===== config.mk =====
export PLATFORM = asap7
export DESIGN_NAME = nmea_sentence_framer
export DESIGN_NICKNAME = d
export VERILOG_FILES = /design/src/rtl/nmea_sentence_framer.sv
export SDC_FILE = /design/constraint.sdc
export NUM_CORES = 1
export LEC_CHECK = 0
export ABC_AREA = 1
export BUFFER_PORTS_ARGS = -buffer_cell BUFx2_ASAP7_75t_R
export CORE_ASPECT_RATIO = 0.5
export CORE_MARGIN = 0.5
export CORE_UTILIZATION = 55
export CORNER = TC
export DETAILED_ROUTE_END_ITERATION = 10
export PLACE_DENSITY = 0.77
export SETUP_SLACK_MARGIN = 15.0
export SYNTH_ARGS = -nofsm -noshare
export SYNTH_HDL_FRONTEND = slang
export SYNTH_SLANG_ARGS = --single-unit

===== constraint.sdc =====
# times in ps, capacitances in fF
create_clock -name clk -period 1148 [get_ports clk]
set_clock_uncertainty 5 [all_clocks]
set_input_delay 0 -clock clk [delete_from_list [all_inputs] [get_ports clk]]
set_output_delay 0 -clock clk [all_outputs]
set_load 0.5 [all_outputs]

===== src/rtl/nmea_sentence_framer.sv =====
// Frames AIS NMEA sentences from a UART byte stream, verifies the "*hh" XOR checksum and replays
// good sentences on a valid/ready byte stream. Optional inter-character timeout: NMEA_TIMEOUT_EN.
module nmea_sentence_framer #(
  parameter int MAX_LEN        = 80,
  parameter int TIMEOUT_CYCLES = 50000
) (
  input  logic       clk,
  input  logic       reset_n,
  input  logic [7:0] in_data,
  input  logic       in_valid,
  input  logic       in_error,
  output logic [7:0] out_data,
  output logic       out_valid,
  input  logic       out_ready,
  output logic       out_last,
  output logic       sentence_ok,
  output logic       sentence_bad,
  output logic [2:0] err_code
);

  localparam int PW = $clog2(MAX_LEN + 1);
  localparam logic [PW-1:0] PTR_MAX = PW'(MAX_LEN);
  localparam logic [PW-1:0] PTR_ONE = PW'(1);

  localparam logic [2:0] E_NONE    = 3'd0;
  localparam logic [2:0] E_UART    = 3'd1;
  localparam logic [2:0] E_OVF     = 3'd2;
  localparam logic [2:0] E_HEX     = 3'd3;
  localparam logic [2:0] E_CKS     = 3'd4;
  localparam logic [2:0] E_CRLF    = 3'd5;
  localparam logic [2:0] E_RESTART = 3'd6;
  localparam logic [2:0] E_TIMEOUT = 3'd7;

  // S_PREP is the single dead cycle between the LF and the first buffer read.
  typedef enum logic [2:0] {
    S_IDLE  = 3'd0,
    S_BODY  = 3'd1,
    S_HI    = 3'd2,
    S_LO    = 3'd3,
    S_CR    = 3'd4,
    S_LF    = 3'd5,
    S_PREP  = 3'd6,
    S_DRAIN = 3'd7
  } state_t;

  state_t        state_q;
  logic [PW-1:0] wr_ptr_q;
  logic [PW-1:0] rd_ptr_q;
  logic [7:0]    cks_q;
  logic [7:0]    rx_cks_q;
  logic [7:0]    out_data_q;
  logic          out_valid_q;
  logic          out_last_q;
  logic          ok_q;
  logic          bad_q;
  logic [2:0]    err_q;

  logic [7:0]    line_mem [MAX_LEN];

  logic          is_start;
  logic          is_star;
  logic          in_frame;
  logic          timeout_hit;
  logic          hex_ok;
  logic [3:0]    hex_nib;
  logic [2:0]    bad_code;
  logic          mem_we;
  logic [PW-1:0] mem_addr;

  assign is_start = (in_data == 8'h21) || (in_data == 8'h24);
  assign is_star  = (in_data == 8'h2A);
  assign in_frame = (state_q == S_BODY) || (state_q == S_HI) || (state_q == S_LO) ||
                    (state_q == S_CR)   || (state_q == S_LF);

  // Upper-case hex only; lower-case letters are rejected as bad digits.
  always_comb begin
    hex_ok  = 1'b0;
    hex_nib = 4'd0;
    if (in_data >= 8'h30 && in_data <= 8'h39) begin
      hex_ok  = 1'b1;
      hex_nib = in_data[3:0];
    end else if (in_data >= 8'h41 && in_data <= 8'h46) begin
      hex_ok  = 1'b1;
      hex_nib = in_data[3:0] + 4'd9;
    end
  end

  // Discard decision for this cycle; a UART error outranks anything carried on in_data.
  always_comb begin
    bad_code = E_NONE;
    if (in_frame) begin
      if (in_error) begin
        bad_code = E_UART;
      end else if (timeout_hit) begin
        bad_code = E_TIMEOUT;
      end else if (in_valid) begin
        case (state_q)
          S_BODY: begin
            if (is_start)                          bad_code = E_RESTART;
            else if (!is_star && wr_ptr_q == PTR_MAX) bad_code = E_OVF;
          end
          S_HI, S_LO: if (!hex_ok)                 bad_code = E_HEX;
          S_CR: if (in_data != 8'h0D)              bad_code = E_CRLF;
          S_LF: begin
            if (in_data != 8'h0A)                  bad_code = E_CRLF;
            else if (rx_cks_q != cks_q)            bad_code = E_CKS;
          end
          default: bad_code = E_NONE;
        endcase
      end
    end
  end

  always_comb begin
    mem_we   = 1'b0;
    mem_addr = '0;
    if (in_valid && is_start &&
        ((state_q == S_IDLE) || (state_q == S_BODY && !in_error))) begin
      mem_we = 1'b1;
    end else if (state_q == S_BODY && in_valid && !in_error && !is_star &&
                 wr_ptr_q != PTR_MAX) begin
      mem_we   = 1'b1;
      mem_addr = wr_ptr_q;
    end
  end

  always_ff @(posedge clk) begin
    if (mem_we) line_mem[mem_addr] <= in_data;
  end

  always_ff @(posedge clk or negedge reset_n) begin
    if (!reset_n) begin
      state_q     <= S_IDLE;
      wr_ptr_q    <= '0;
      rd_ptr_q    <= '0;
      cks_q       <= 8'h00;
      rx_cks_q    <= 8'h00;
      out_data_q  <= 8'h00;
      out_valid_q <= 1'b0;
      out_last_q  <= 1'b0;
      ok_q        <= 1'b0;
      bad_q       <= 1'b0;
      err_q       <= E_NONE;
    end else begin
      ok_q  <= 1'b0;
      bad_q <= 1'b0;
      err_q <= E_NONE;
      if (bad_code != E_NONE) begin
        bad_q <= 1'b1;
        err_q <= bad_code;
        if (bad_code == E_RESTART) begin
          state_q  <= S_BODY;
          wr_ptr_q <= PTR_ONE;
          cks_q    <= 8'h00;
        end else begin
          state_q <= S_IDLE;
        end
      end else begin
        case (state_q)
          S_IDLE: begin
            if (in_valid && is_start) begin
              wr_ptr_q <= PTR_ONE;
              cks_q    <= 8'h00;
              state_q  <= S_BODY;
            end
          end
          S_BODY: begin
            if (in_valid) begin
              if (is_star) begin
                state_q <= S_HI;
              end else begin
                wr_ptr_q <= wr_ptr_q + PTR_ONE;
                cks_q    <= cks_q ^ in_data;
              end
            end
          end
          S_HI: begin
            if (in_valid) begin
              rx_cks_q[7:4] <= hex_nib;
              state_q       <= S_LO;
            end
          end
          S_LO: begin
            if (in_valid) begin
              rx_cks_q[3:0] <= hex_nib;
              state_q       <= S_CR;
            end
          end
          S_CR: if (in_valid) state_q <= S_LF;
          S_LF: begin
            if (in_valid) begin
              ok_q    <= 1'b1;
              state_q <= S_PREP;
            end
          end
          S_PREP: begin
            rd_ptr_q <= '0;
            state_q  <= S_DRAIN;
          end
          S_DRAIN: begin
            if (!out_valid_q || out_ready) begin
              if (out_valid_q && out_last_q) begin
                out_valid_q <= 1'b0;
                out_last_q  <= 1'b0;
                state_q     <= S_IDLE;
              end else begin
                out_data_q  <= line_mem[rd_ptr_q];
                out_valid_q <= 1'b1;
                out_last_q  <= (rd_ptr_q == wr_ptr_q - PTR_ONE);
                rd_ptr_q    <= rd_ptr_q + PTR_ONE;
              end
            end
          end
          default: state_q <= S_IDLE;
        endcase
      end
    end
  end

`ifdef NMEA_TIMEOUT_EN
  localparam int TW = $clog2(TIMEOUT_CYCLES + 1);
  localparam logic [TW-1:0] TO_LAST = TW'(TIMEOUT_CYCLES - 1);

  logic [TW-1:0] to_cnt_q;

  // Fires on the TIMEOUT_CYCLES-th consecutive byte-less cycle inside a sentence.
  assign timeout_hit = in_frame && !in_valid && (to_cnt_q == TO_LAST);

  always_ff @(posedge clk or negedge reset_n) begin
    if (!reset_n) begin
      to_cnt_q <= '0;
    end else if (!in_frame || in_valid || timeout_hit) begin
      to_cnt_q <= '0;
    end else begin
      to_cnt_q <= to_cnt_q + TW'(1);
    end
  end
`else
  // Without the timeout the framer waits forever; TIMEOUT_CYCLES has no effect here.
  assign timeout_hit = (TIMEOUT_CYCLES < 0);
`endif

  assign out_data     = out_data_q;
  assign out_valid    = out_valid_q;
  assign out_last     = out_last_q;
  assign sentence_ok  = ok_q;
  assign sentence_bad = bad_q;
  assign err_code     = err_q;

endmodule


==> results of run 1 <==
-- layout by cell type, fill, tap and decap left out, types with 15 or more instances in the layout --
cell                     instances
OR3x1_ASAP7_75t_R               17
AOI21x1_ASAP7_75t_R            267
BUFx6f_ASAP7_75t_R              15
XOR2x2_ASAP7_75t_R              17
AO21x1_ASAP7_75t_R             364
NAND2x1_ASAP7_75t_R            116
AND2x2_ASAP7_75t_R              19
DFFASRHQNx1_ASAP7_75t_R         48
INVx3_ASAP7_75t_R               23
INVx1_ASAP7_75t_R              681
AOI211x1_ASAP7_75t_R            28
TIEHIx1_ASAP7_75t_R             48
BUFx2_ASAP7_75t_R               65
NAND2x2_ASAP7_75t_R             41
OA21x2_ASAP7_75t_R             239
AND3x1_ASAP7_75t_R              47
OAI21x1_ASAP7_75t_R           1268
NOR2x1_ASAP7_75t_R              98
DFFHQNx1_ASAP7_75t_R           640
NAND3x1_ASAP7_75t_R             41
NOR3x1_ASAP7_75t_R              52
BUFx3_ASAP7_75t_R               35
BUFx24_ASAP7_75t_R              36
-- sequential cells by signal, summed over array words and instances, names as in the netlist --
signal and cells:
cks_q 8, err_code 3, line_mem 640, out_data 8, out_last 1, out_valid 1, rd_ptr_q 7, rx_cks_q 8
sentence_bad 1, sentence_ok 1, state_q 3, wr_ptr_q 7
-- worst max path at each step --
| stage | start | endpoint | slack (ps) | cells after the start |
|---|---|---|---|---|
| floorplan | wr_ptr_q[6]$_DFFE_PN0P_ | line_mem[21][7]$_DFFE_PP_ | 720 | 13 |
| global placement | in_data[5] | line_mem[33][3]$_DFFE_PP_ | 388 | 16 |
| detailed placement | in_data[5] | line_mem[9][2]$_DFFE_PP_ | 377 | 16 |
| CTS | state_q[0]$_DFFE_PN0P_ | line_mem[9][5]$_DFFE_PP_ | 442 | 13 |
| global route | state_q[0]$_DFFE_PN0P_ | line_mem[25][1]$_DFFE_PP_ | 404 | 13 |
| finish | state_q[0]$_DFFE_PN0P_ | line_mem[9][5]$_DFFE_PP_ | 421 | 13 |
-- per-layer routing --
metal,global-route usage,up-vias
M7,0,-
M6,0,0
M5,0.0172,4
M4,0.0354,204
M3,0.291,2853
M2,0.361,22100
M1,-,14200
-- worst max-delay path: cells and delay by family, from the launching register on --
| kind | cells | cell delay [ps] |
|---|---|---|
| buffers and inverters | 5 | 302 |
| flip-flops | 1 | 88 |
| AND/OR/NAND/NOR | 5 | 197 |
| AO/OA/AOI/OAI | 3 | 87 |
-- layout make-up --
class	instances	area (um2)
Fill cell	4950	441
Multi-Input combinational cell	2659	297
Sequential cell	688	205
Inverter	710	31.8
Clock buffer	55	19.8
Timing Repair Buffer	114	9.91
Tap cell	208	6.07
Tie cell	48	2.10
Clock inverter	8	0.860
-- cells by family after synthesis --
kind of cell / share of synthesized area
AND/OR/NAND/NOR: 0.0911
AO/OA/AOI/OAI: 0.429
buffers and inverters: 0.109
other: 0.0000777
flip-flops: 0.364
XOR/XNOR: 0.00741
-- synth_stat cells, drive strengths merged --
master / n / area share
OAI21: 1268 / 0.26
INV: 710 / 0.056
DFFHQN: 640 / 0.33
BUF: 375 / 0.053
AO21: 364 / 0.057
AOI21: 267 / 0.055
OA21: 239 / 0.043
NAND2: 157 / 0.029
NOR2: 107 / 0.018
NOR3: 52 / 0.015
DFFASRHQN: 48 / 0.032
AND3: 47 / 0.0073
NAND3: 47 / 0.015
AOI211: 28 / 0.0087
AND2: 21 / 0.0035
OR3: 17 / 0.0026
XOR2: 17 / 0.0048
XNOR2: 9 / 0.0026
AND4: 6 / 0.0011
AO32: 3 / 0.00062
OR4: 3 / 0.00054
AOI22: 2 / 0.00052
OAI22: 2 / 0.00052
AO22: 1 / 0.00023
OA211: 1 / 0.00021
OR2: 1 / 0.00016
TIEHI: 1 / 0.000078
-- metrics by stage --
| step | std cells | utilization |
|---|---|---|
| after floorplan | 4480 | - |
| after global placement | 4390 | 0.542 |
| after detailed placement | 4390 | 0.542 |
| after CTS | 4490 | 0.565 |
| after global routing | 4490 | 0.565 |
| final | 4490 | 0.565 |
-- power groups by stage --
| stage | combinational (mW) | clock (mW) | sequential (mW) |
|---|---|---|---|
| after floorplan | 0.776 | 0 | 0.827 |
| after global placement | 0.845 | 0 | 0.845 |
| after detailed placement | 0.850 | 0 | 0.846 |
| after CTS | 0.854 | 0.644 | 0.821 |
| after global routing | 0.897 | 0.664 | 0.821 |
| final | 0.871 | 0.646 | 0.820 |
==> results.cfg, run 1 <==
[run_status]
run_status = finished with violations
failed_checks = slew limit

[power_and_ir_drop]
power_frac_clock = 0.276
cellPowerDensity_nw_per_um2 = 4080
switchingPower_mw = 0.821
peakVddDrop_mv = 2.27
power_report.internal_total_mw = 1.52
power.total_mw = 2.34
power_leakage_nw = 544
switching_share = 0.351
power.share.combinational = 0.373
sequentialPowerShare = 0.351

[detailed_routing]
drtPass1Iterations = 4
antenna_left = 0
wl_per_cell_um = 2.97
drc = 0
wl_m2_um = 4730
detailroute.via_count = 39400
post_drt_via_cell_ratio = 8.77
drt_first_iter_violations = 904
wl_m3_um = 6450
wl_m4_um = 1930
uppermost_signal_routing_layer_after_detailed_routing = M6
detail_route.wirelength_um = 13300

[worst_setup_path]
delay_contributed_by_the_slowest_stage_of_the_critical_path_ps = 115
start_kind = flop
path_max_fanout = 42
crit_arrival_ps = 795
crit_path_top_delay_cell = INVx3_ASAP7_75t_R
kind_of_end_point_of_the_critical_path = flop
r2r_cells = 13
rrSetupSlack_ps = 421
crit-reg2reg-capture = line_mem[9][5]$_DFFE_PP_
crit_required_ps = 1216
crit_path_cell_trace = INVx3 > NAND3x2 > INVx1 > AO21x1 > NAND2x2 > NAND2x1 > INVx1 > NAND2x1 > NOR2x2 > INVx3 > BUFx3 > OAI21x1 > OAI21x1
r2r_start = state_q[0]$_DFFE_PN0P_
worstSetupPathType = reg2reg

[floorplan]
rows = 83
initial_core_utilization = 0.556
i_o_pin_total = 28
fp.dieArea_um2 = 1090
dieWidth_um = 46.2
core-area_um2 = 1010
die_height_um = 23.6

[sta]
setup_viol = 0
final.setup.tns_ps = 0
post-route-min-period_ps = 727
timing_worst_slew_pin_value_ps = 370
max_freq_ghz = 1.38
finalWorstSetupSlack_ps = 421
hold_slack_final_ps = 10.2
layout_worst_path_cycle_share = 0.633
report.final.hold_viol_count = 0
max-slew-margin-rel = -0.158
grt_setup_unrepaired = no
timing_max_transition_violations_final = 40

[place]
dp_hpwl_um = 8120
finalWeightedCongestion = 0.599
dpl-instance-area_um2 = 549
dpl_worst_slack_ps = 377
i_o_buffers = 27

[cts]
htree_num_levels = 2
cts-hold-fix-buffers = 37
ctsLongestPathBuffers = 3
worst_setup_hold_path_clk_slew_ps = 18
numCtsBuffers = 35
clk-insertion-delay-late_ps = 89
tritoncts_num_sinks = 688
tritoncts = done
resized_after_cts = 0
cts_root_buf = BUFx16f_ASAP7_75t_R
cts_setup_buffers = 0

[cells_and_area]
num_antenna_cells = 0
finalInstanceArea_um2 = 572
number_of_nets_in_the_layout = 4269
area.growth.synth_to_final_pct = 1.66
post_route_cells_drive_above_1_share = 0.129

[grt]
gr-total-overflow = 0
grt_max_degree = 123
grt_pass1_vias = 34100
wire_length_of_the_first_global_routing_pass_um = 19900
groute.usage.overall = 0.145

[run]
drv_cap = 0

[yosys]
yosys_register_bits = 688
syn-instance-count = 4433
avgSynthCellArea_um2 = 0.127
post_synth_cell_types = 40
synthesis.yosys.warnings = 1
syn-cell-area_um2 = 563
synth.yosys.seq_area_share = 0.364

[min_path]
source_of_the_worst_hold_timing_path = in_data[3]
hold_path_class = in2reg
worst_hold_path.num_cells = 5
min_delay_worst_endpoint = line_mem[44][3]$_DFFE_PP_
(Power assumes the default switching activity.)
==> run 2, diff against run 1 <==
ABC_AREA = 0   (was 1)
PLACE_DENSITY = 0.8   (was 0.77)
clock period = 620 ps   (was 1148 ps; I/O delays follow)
==> run 2 against run 1 <==
The flow still finishes with violations (slew limit). Sequential share of layout area grew 5.7 points. Total power up 35%. Count of clock-buffer cells in the layout grew 1. Largest cell class unchanged.
==> results.cfg, run 2 <==
[cts]
tritoncts_num_sinks = 688
cts_root_buf = BUFx8_ASAP7_75t_R
worst_setup_hold_path_clk_slew_ps = 27
numCtsBuffers = 35
clk-insertion-delay-late_ps = 98
tritoncts = done
cts_setup_buffers = 0
ctsLongestPathBuffers = 3
htree_num_levels = 2

[detailed_routing]
drc = 0
post_drt_via_cell_ratio = 8.62
detail_route.wirelength_um = 10500
detailroute.via_count = 33000
drt_first_iter_violations = 869
antenna_left = 0
drtPass1Iterations = 4
wl_per_cell_um = 2.75

[worst_setup_path]
worstSetupPathType = reg2reg
kind_of_end_point_of_the_critical_path = flop
crit_path_cell_trace = INVx1 > NAND2x1 > AOI211x1 > BUFx6f > AND5x1 > OAI21x1 > NAND2x1 > OA21x2
cp_top_family = compound AO/OA/AOI/OAI gates
path_depth = 8
crit_path_top_delay_cell = AND5x1_ASAP7_75t_R
critPathMostFrequentCell = NAND2x1_ASAP7_75t_R
delay_contributed_by_the_slowest_stage_of_the_critical_path_ps = 100
path_max_fanout = 16
start_kind = flop
crit_arrival_ps = 632
path_buf_inv = 2
r2r_cells = 8
crit_required_ps = 693

[place]
i_o_buffers = 27
numPlacedInstances = 3719
dpl-instance-area_um2 = 474
finalWeightedCongestion = 0.600
dp_hpwl_um = 6550

[yosys]
synth_top_cells_by_area = DFFHQNx1_ASAP7_75t_R 38%, NAND2x1_ASAP7_75t_R 9.2%, AO21x1_ASAP7_75t_R 8.7%, OA21x2_ASAP7_75t_R 6.8%, NOR2x1_ASAP7_75t_R 5.7%
ys_async_sr_fraction = 0.0698
syn-cell-area_um2 = 485
avgSynthCellArea_um2 = 0.130
synth.cells.most_frequent = 640 x DFFHQNx1_ASAP7_75t_R, 512 x NAND2x1_ASAP7_75t_R, 481 x AO21x1_ASAP7_75t_R
post_synth_cell_types = 43
synth_ff_type = DFFHQNx1_ASAP7_75t_R
yosys_register_bits = 688
synthDominantAreaCellType = DFFHQNx1_ASAP7_75t_R
yosys.area.top_type_share = 0.385
yosysMostFrequentCell = DFFHQNx1_ASAP7_75t_R
synthesis.yosys.warnings = 1
synth.yosys.seq_area_share = 0.422
syn-instance-count = 3724

[cells_and_area]
layout.cells.most_common_list = 640 x DFFHQNx1_ASAP7_75t_R, 512 x NAND2x1_ASAP7_75t_R, 481 x AO21x1_ASAP7_75t_R
largest_register_ffs = 640
number_of_nets_in_the_layout = 3624
num_antenna_cells = 0
area.growth.synth_to_final_pct = 1.90
finalInstanceArea_um2 = 494
final-instance-count-excl-fill = 3831
fillCellCount = 4112
final_common_cell = DFFHQNx1_ASAP7_75t_R
post_route_cells_drive_above_1_share = 0.294
finalCoreUtilization = 0.567
biggest_register = line_mem

[floorplan]
fp.dieArea_um2 = 946
core-area_um2 = 871
initial_core_utilization = 0.557
die_height_um = 22.0
dieWidth_um = 43.0
i_o_pin_total = 28
rows = 77

[sta]
timing_max_transition_violations_final = 41
grt_setup_unrepaired = no
report.final.hold_viol_count = 0
final.setup.tns_ps = 0
setup_viol = 0
post-route-min-period_ps = 559
timing_worst_slew_pin_value_ps = 349
layout_worst_path_cycle_share = 0.902
max_freq_ghz = 1.79
max-slew-margin-rel = -0.0901

[grt]
grt_max_degree = 137
wire_length_of_the_first_global_routing_pass_um = 15900
groute.usage.overall = 0.131
gr-total-overflow = 0
grt_pass1_vias = 28600

[power_and_ir_drop]
power_leakage_nw = 496
cellPowerDensity_nw_per_um2 = 6370
peakVddDrop_mv = 3.49

[run_status]
failed_checks = slew limit
run_status = finished with violations

[run]
drv_cap = 0

[min_path]
worst_hold_path.num_cells = 4
hold_path_class = in2reg
==> run 2: worst min-delay path, stage by stage <==
cell and delay (ps):
BUFx2_ASAP7_75t_R 15, BUFx2_ASAP7_75t_R 22, BUFx3_ASAP7_75t_R 41, OA21x2_ASAP7_75t_R 38
==> run 2: layer usage <==
layer  GRT usage  routed length, um  share of wire  vias to the layer above
M1             -                  -              -                    12200
M2         0.344               3980           0.38                    18100
M3         0.251               4780           0.45                     2484
M4        0.0275               1540           0.15                      183
M5        0.0203                228          0.022                       13
M6             0                 21         0.0020                        2
M7      0.000597                  5        0.00047                        -
==> run 2: repair_timing <==
| item | 4_1_cts | 5_1_grt |
|---|---|---|
| hold endpoints to repair | 435 | 8 |
| gates resized for setup | 0 | 0 |
| hold buffers | 45 | 3 |
==> run 2: cell families (layout without fill, tap and decap cells) <==
| kind of cell | Yosys count | after routing | share of synthesized area |
|---|---|---|---|
| other cells | 1 | 48 | 0.0000902 |
| flops | 688 | 688 | 0.422 |
| compound gates | 1167 | 1167 | 0.248 |
| xor+xnor | 33 | 33 | 0.0109 |
| buf+inv | 539 | 406 | 0.0714 |
| simple gates | 1296 | 1296 | 0.248 |
==> run 2: final timing paths <==
check,start,end,slack [ps]
min in group asynchronous,reset_n,out_valid$_DFFE_PN0P_,13
max,state_q[0]$_DFFE_PN0P_,line_mem[48][5]$_DFFE_PP_,61
max reg2reg,state_q[0]$_DFFE_PN0P_,line_mem[48][5]$_DFFE_PP_,61
min reg2reg,line_mem[47][3]$_DFFE_PP_,line_mem[47][3]$_DFFE_PP_,48
min,in_data[2],line_mem[46][2]$_DFFE_PP_,0.1
max in group asynchronous,reset_n,rd_ptr_q[3]$_DFFE_PN0P_,533
==> run 2: cell type report <==
type | count | area, um2 | share of cell area
flip-flops and latches | 688 | 205 | 0.415
repair buffers | 119 | 10.1 | 0.0205
clock inverters | 8 | 0.962 | 0.00195
well taps | 193 | 5.63 | 0.0114
tie cells | 48 | 2.10 | 0.00425
inverters | 223 | 9.87 | 0.0200
multi-input cells | 2496 | 245 | 0.497
clock buffers | 56 | 15.2 | 0.0307
==> run 2: stage by stage <==
stage               setup WS (ps)  power, mW  hold slack [ps]
floorplan                     197       2.12            -26.2
global placement             95.8       2.19             29.6
detailed placement           82.1       2.19             29.2
CTS                          78.0       3.14             1.02
global route                 52.2       3.21             3.26
finish                       61.0       3.15            0.117
==> run 2: power breakdown <==
part           switching (mW)  internal [mW]  total [mW]  leakage [nW]
registers              0.0754           1.43        1.51           144
clock network           0.461          0.524       0.985          24.6
logic                   0.329          0.326       0.656           328
==> run 3, diff against run 2 <==
BUFFER_PORTS_ARGS = default   (was -buffer_cell BUFx2_ASAP7_75t_R)
CORE_UTILIZATION = 57   (was 55)
DONT_BUFFER_PORTS = 1   (was default)
PLACE_DENSITY = 0.82   (was 0.8)
==> run 3 against run 2 <==
The run still ends with slew limit unresolved. Setup slack lost 3.8 ps. Register-to-register slack lost 4 ps. Clock power shrank 6.7%. Cell count shrank 0.26%. First-iteration DRC count grew 3.8%. Total power shrank 1.9%. Die area shrank 3.4%. Sequential share of layout area grew 0.059 points. Critical path type unchanged. Critical endpoint is now line_mem[45][3]$_DFFE_PP_.
==> results.cfg, run 3 (synthesis gave the netlist of run 2 again) <==
[run_status]
run_status = finished with violations
failed_checks = slew limit

[place]
dp_hpwl_um = 6370
i_o_buffers = 0
finalWeightedCongestion = 0.602

[cells_and_area]
finalCoreUtilization = 0.584
num_antenna_cells = 0
largest_register_ffs = 640
layout.cells.most_common_list = 640 x DFFHQNx1_ASAP7_75t_R, 512 x NAND2x1_ASAP7_75t_R, 481 x AO21x1_ASAP7_75t_R
number_of_nets_in_the_layout = 3620
biggest_register = line_mem
final_common_cell = DFFHQNx1_ASAP7_75t_R
post_route_cells_drive_above_1_share = 0.293
area.growth.synth_to_final_pct = 1.76

[detailed_routing]
wl_per_cell_um = 2.82
detailroute.via_count = 33300
detail_route.wirelength_um = 10800
wl_m2_um = 3910
antenna_left = 0
drtPass1Iterations = 4
post_drt_via_cell_ratio = 8.70
wl_m3_um = 4930
wl_m4_um = 1710
drc = 0
drt_first_iter_violations = 902

[cts]
tritoncts_num_sinks = 688
cts-hold-fix-buffers = 81
clk-insertion-delay-late_ps = 99
worst_setup_hold_path_clk_slew_ps = 21
htree_num_levels = 2
tritoncts = done
numCtsBuffers = 34
cts_root_buf = BUFx8_ASAP7_75t_R
cts_setup_buffers = 0
ctsLongestPathBuffers = 3

[sta]
max_freq_ghz = 1.78
timing_max_transition_violations_final = 71
final.setup.tns_ps = 0
setup_viol = 0
max-slew-margin-rel = -0.151
hold_slack_final_ps = 5.66
layout_worst_path_cycle_share = 0.908
grt_setup_unrepaired = no
post-route-min-period_ps = 563
report.final.hold_viol_count = 0
timing_worst_slew_pin_value_ps = 368

[min_path]
hold_path_class = in2reg

[grt]
wire_length_of_the_first_global_routing_pass_um = 16100
gr-total-overflow = 0
groute.usage.overall = 0.139
grt_pass1_vias = 28700
grt_max_degree = 169

[floorplan]
fp.dieArea_um2 = 913
i_o_pin_total = 28
initial_core_utilization = 0.573
die_height_um = 21.6
core-area_um2 = 845
dieWidth_um = 42.2
rows = 76

[run]
drv_cap = 0

[power_and_ir_drop]
peakVddDrop_mv = 3.13
power_leakage_nw = 496
cellPowerDensity_nw_per_um2 = 6260

[worst_setup_path]
start_kind = flop
crit_required_ps = 696
kind_of_end_point_of_the_critical_path = flop
path_max_fanout = 21
worstSetupPathType = reg2reg
crit_arrival_ps = 639
## run 3: stage by stage
stage	std cells	power (mW)	instance area, um2	worst slack, ps
3_5_place_dp	3681	2.16	472	99.3
6_report	3821	3.09	493	57.1
4_1_cts	3821	3.07	493	74.1
3_3_place_gp	3681	2.15	472	106
2_1_floorplan	3771	2.12	487	197
5_1_grt	3821	3.14	493	51.8
## run 3: power by group
part	internal [mW]	leakage (nW)	total [mW]	switching, mW
sequential	1.43	144	1.50	0.0728
combinational	0.328	330	0.664	0.336
clock	0.462	21.8	0.919	0.457
total	2.22	496	3.09	0.866
## run 3: final cells by class
| type | count | area, um2 |
|---|---|---|
| clock buffers | 48 | 13.3 |
| flip-flops and latches | 688 | 205 |
| clock inverters | 11 | 0.948 |
| inverters | 223 | 9.87 |
| repair buffers | 116 | 11.4 |
| tie cells | 48 | 2.10 |
| fillers | 3870 | 352 |
| multi-input cells | 2496 | 245 |
| well taps | 191 | 5.57 |
## run 3: final timing paths
kind	startpoint	cells past startpoint	slack, ps	end
worst max-delay path	state_q[1]$_DFFE_PN0P_	10	57	line_mem[45][3]$_DFFE_PP_
worst min-delay path	in_data[3]	5	6	line_mem[74][3]$_DFFE_PP_
min in group asynchronous	reset_n	5	8	rx_cks_q[3]$_DFFE_PN0P_
max in group asynchronous	reset_n	5	549	rd_ptr_q[0]$_DFFE_PN0P_
worst max register to register	state_q[1]$_DFFE_PN0P_	10	57	line_mem[45][3]$_DFFE_PP_
worst min register to register	line_mem[63][7]$_DFFE_PP_	1	48	line_mem[63][7]$_DFFE_PP_
## run 3: metal layers
layer | global-route usage | share of wire | vias up
M6 | 0 | 0 | 0
M1 | - | - | 12200
M7 | 0 | 0 | -
M3 | 0.269 | 0.46 | 2675
M4 | 0.0378 | 0.16 | 216
M2 | 0.351 | 0.36 | 18100
M5 | 0.0215 | 0.022 | 2
## run 3: critical path: stages (launching register included)
cell	delay, ps
DFFASRHQNx1_ASAP7_75t_R	95
AND2x4_ASAP7_75t_R	38
OA211x2_ASAP7_75t_R	42
BUFx2_ASAP7_75t_R	23
NAND2x1_ASAP7_75t_R	51
AND5x1_ASAP7_75t_R	96
BUFx3_ASAP7_75t_R	62
NAND2x1_ASAP7_75t_R	51
NAND2x1_ASAP7_75t_R	26
OA21x2_ASAP7_75t_R	24
BUFx2_ASAP7_75t_R	18
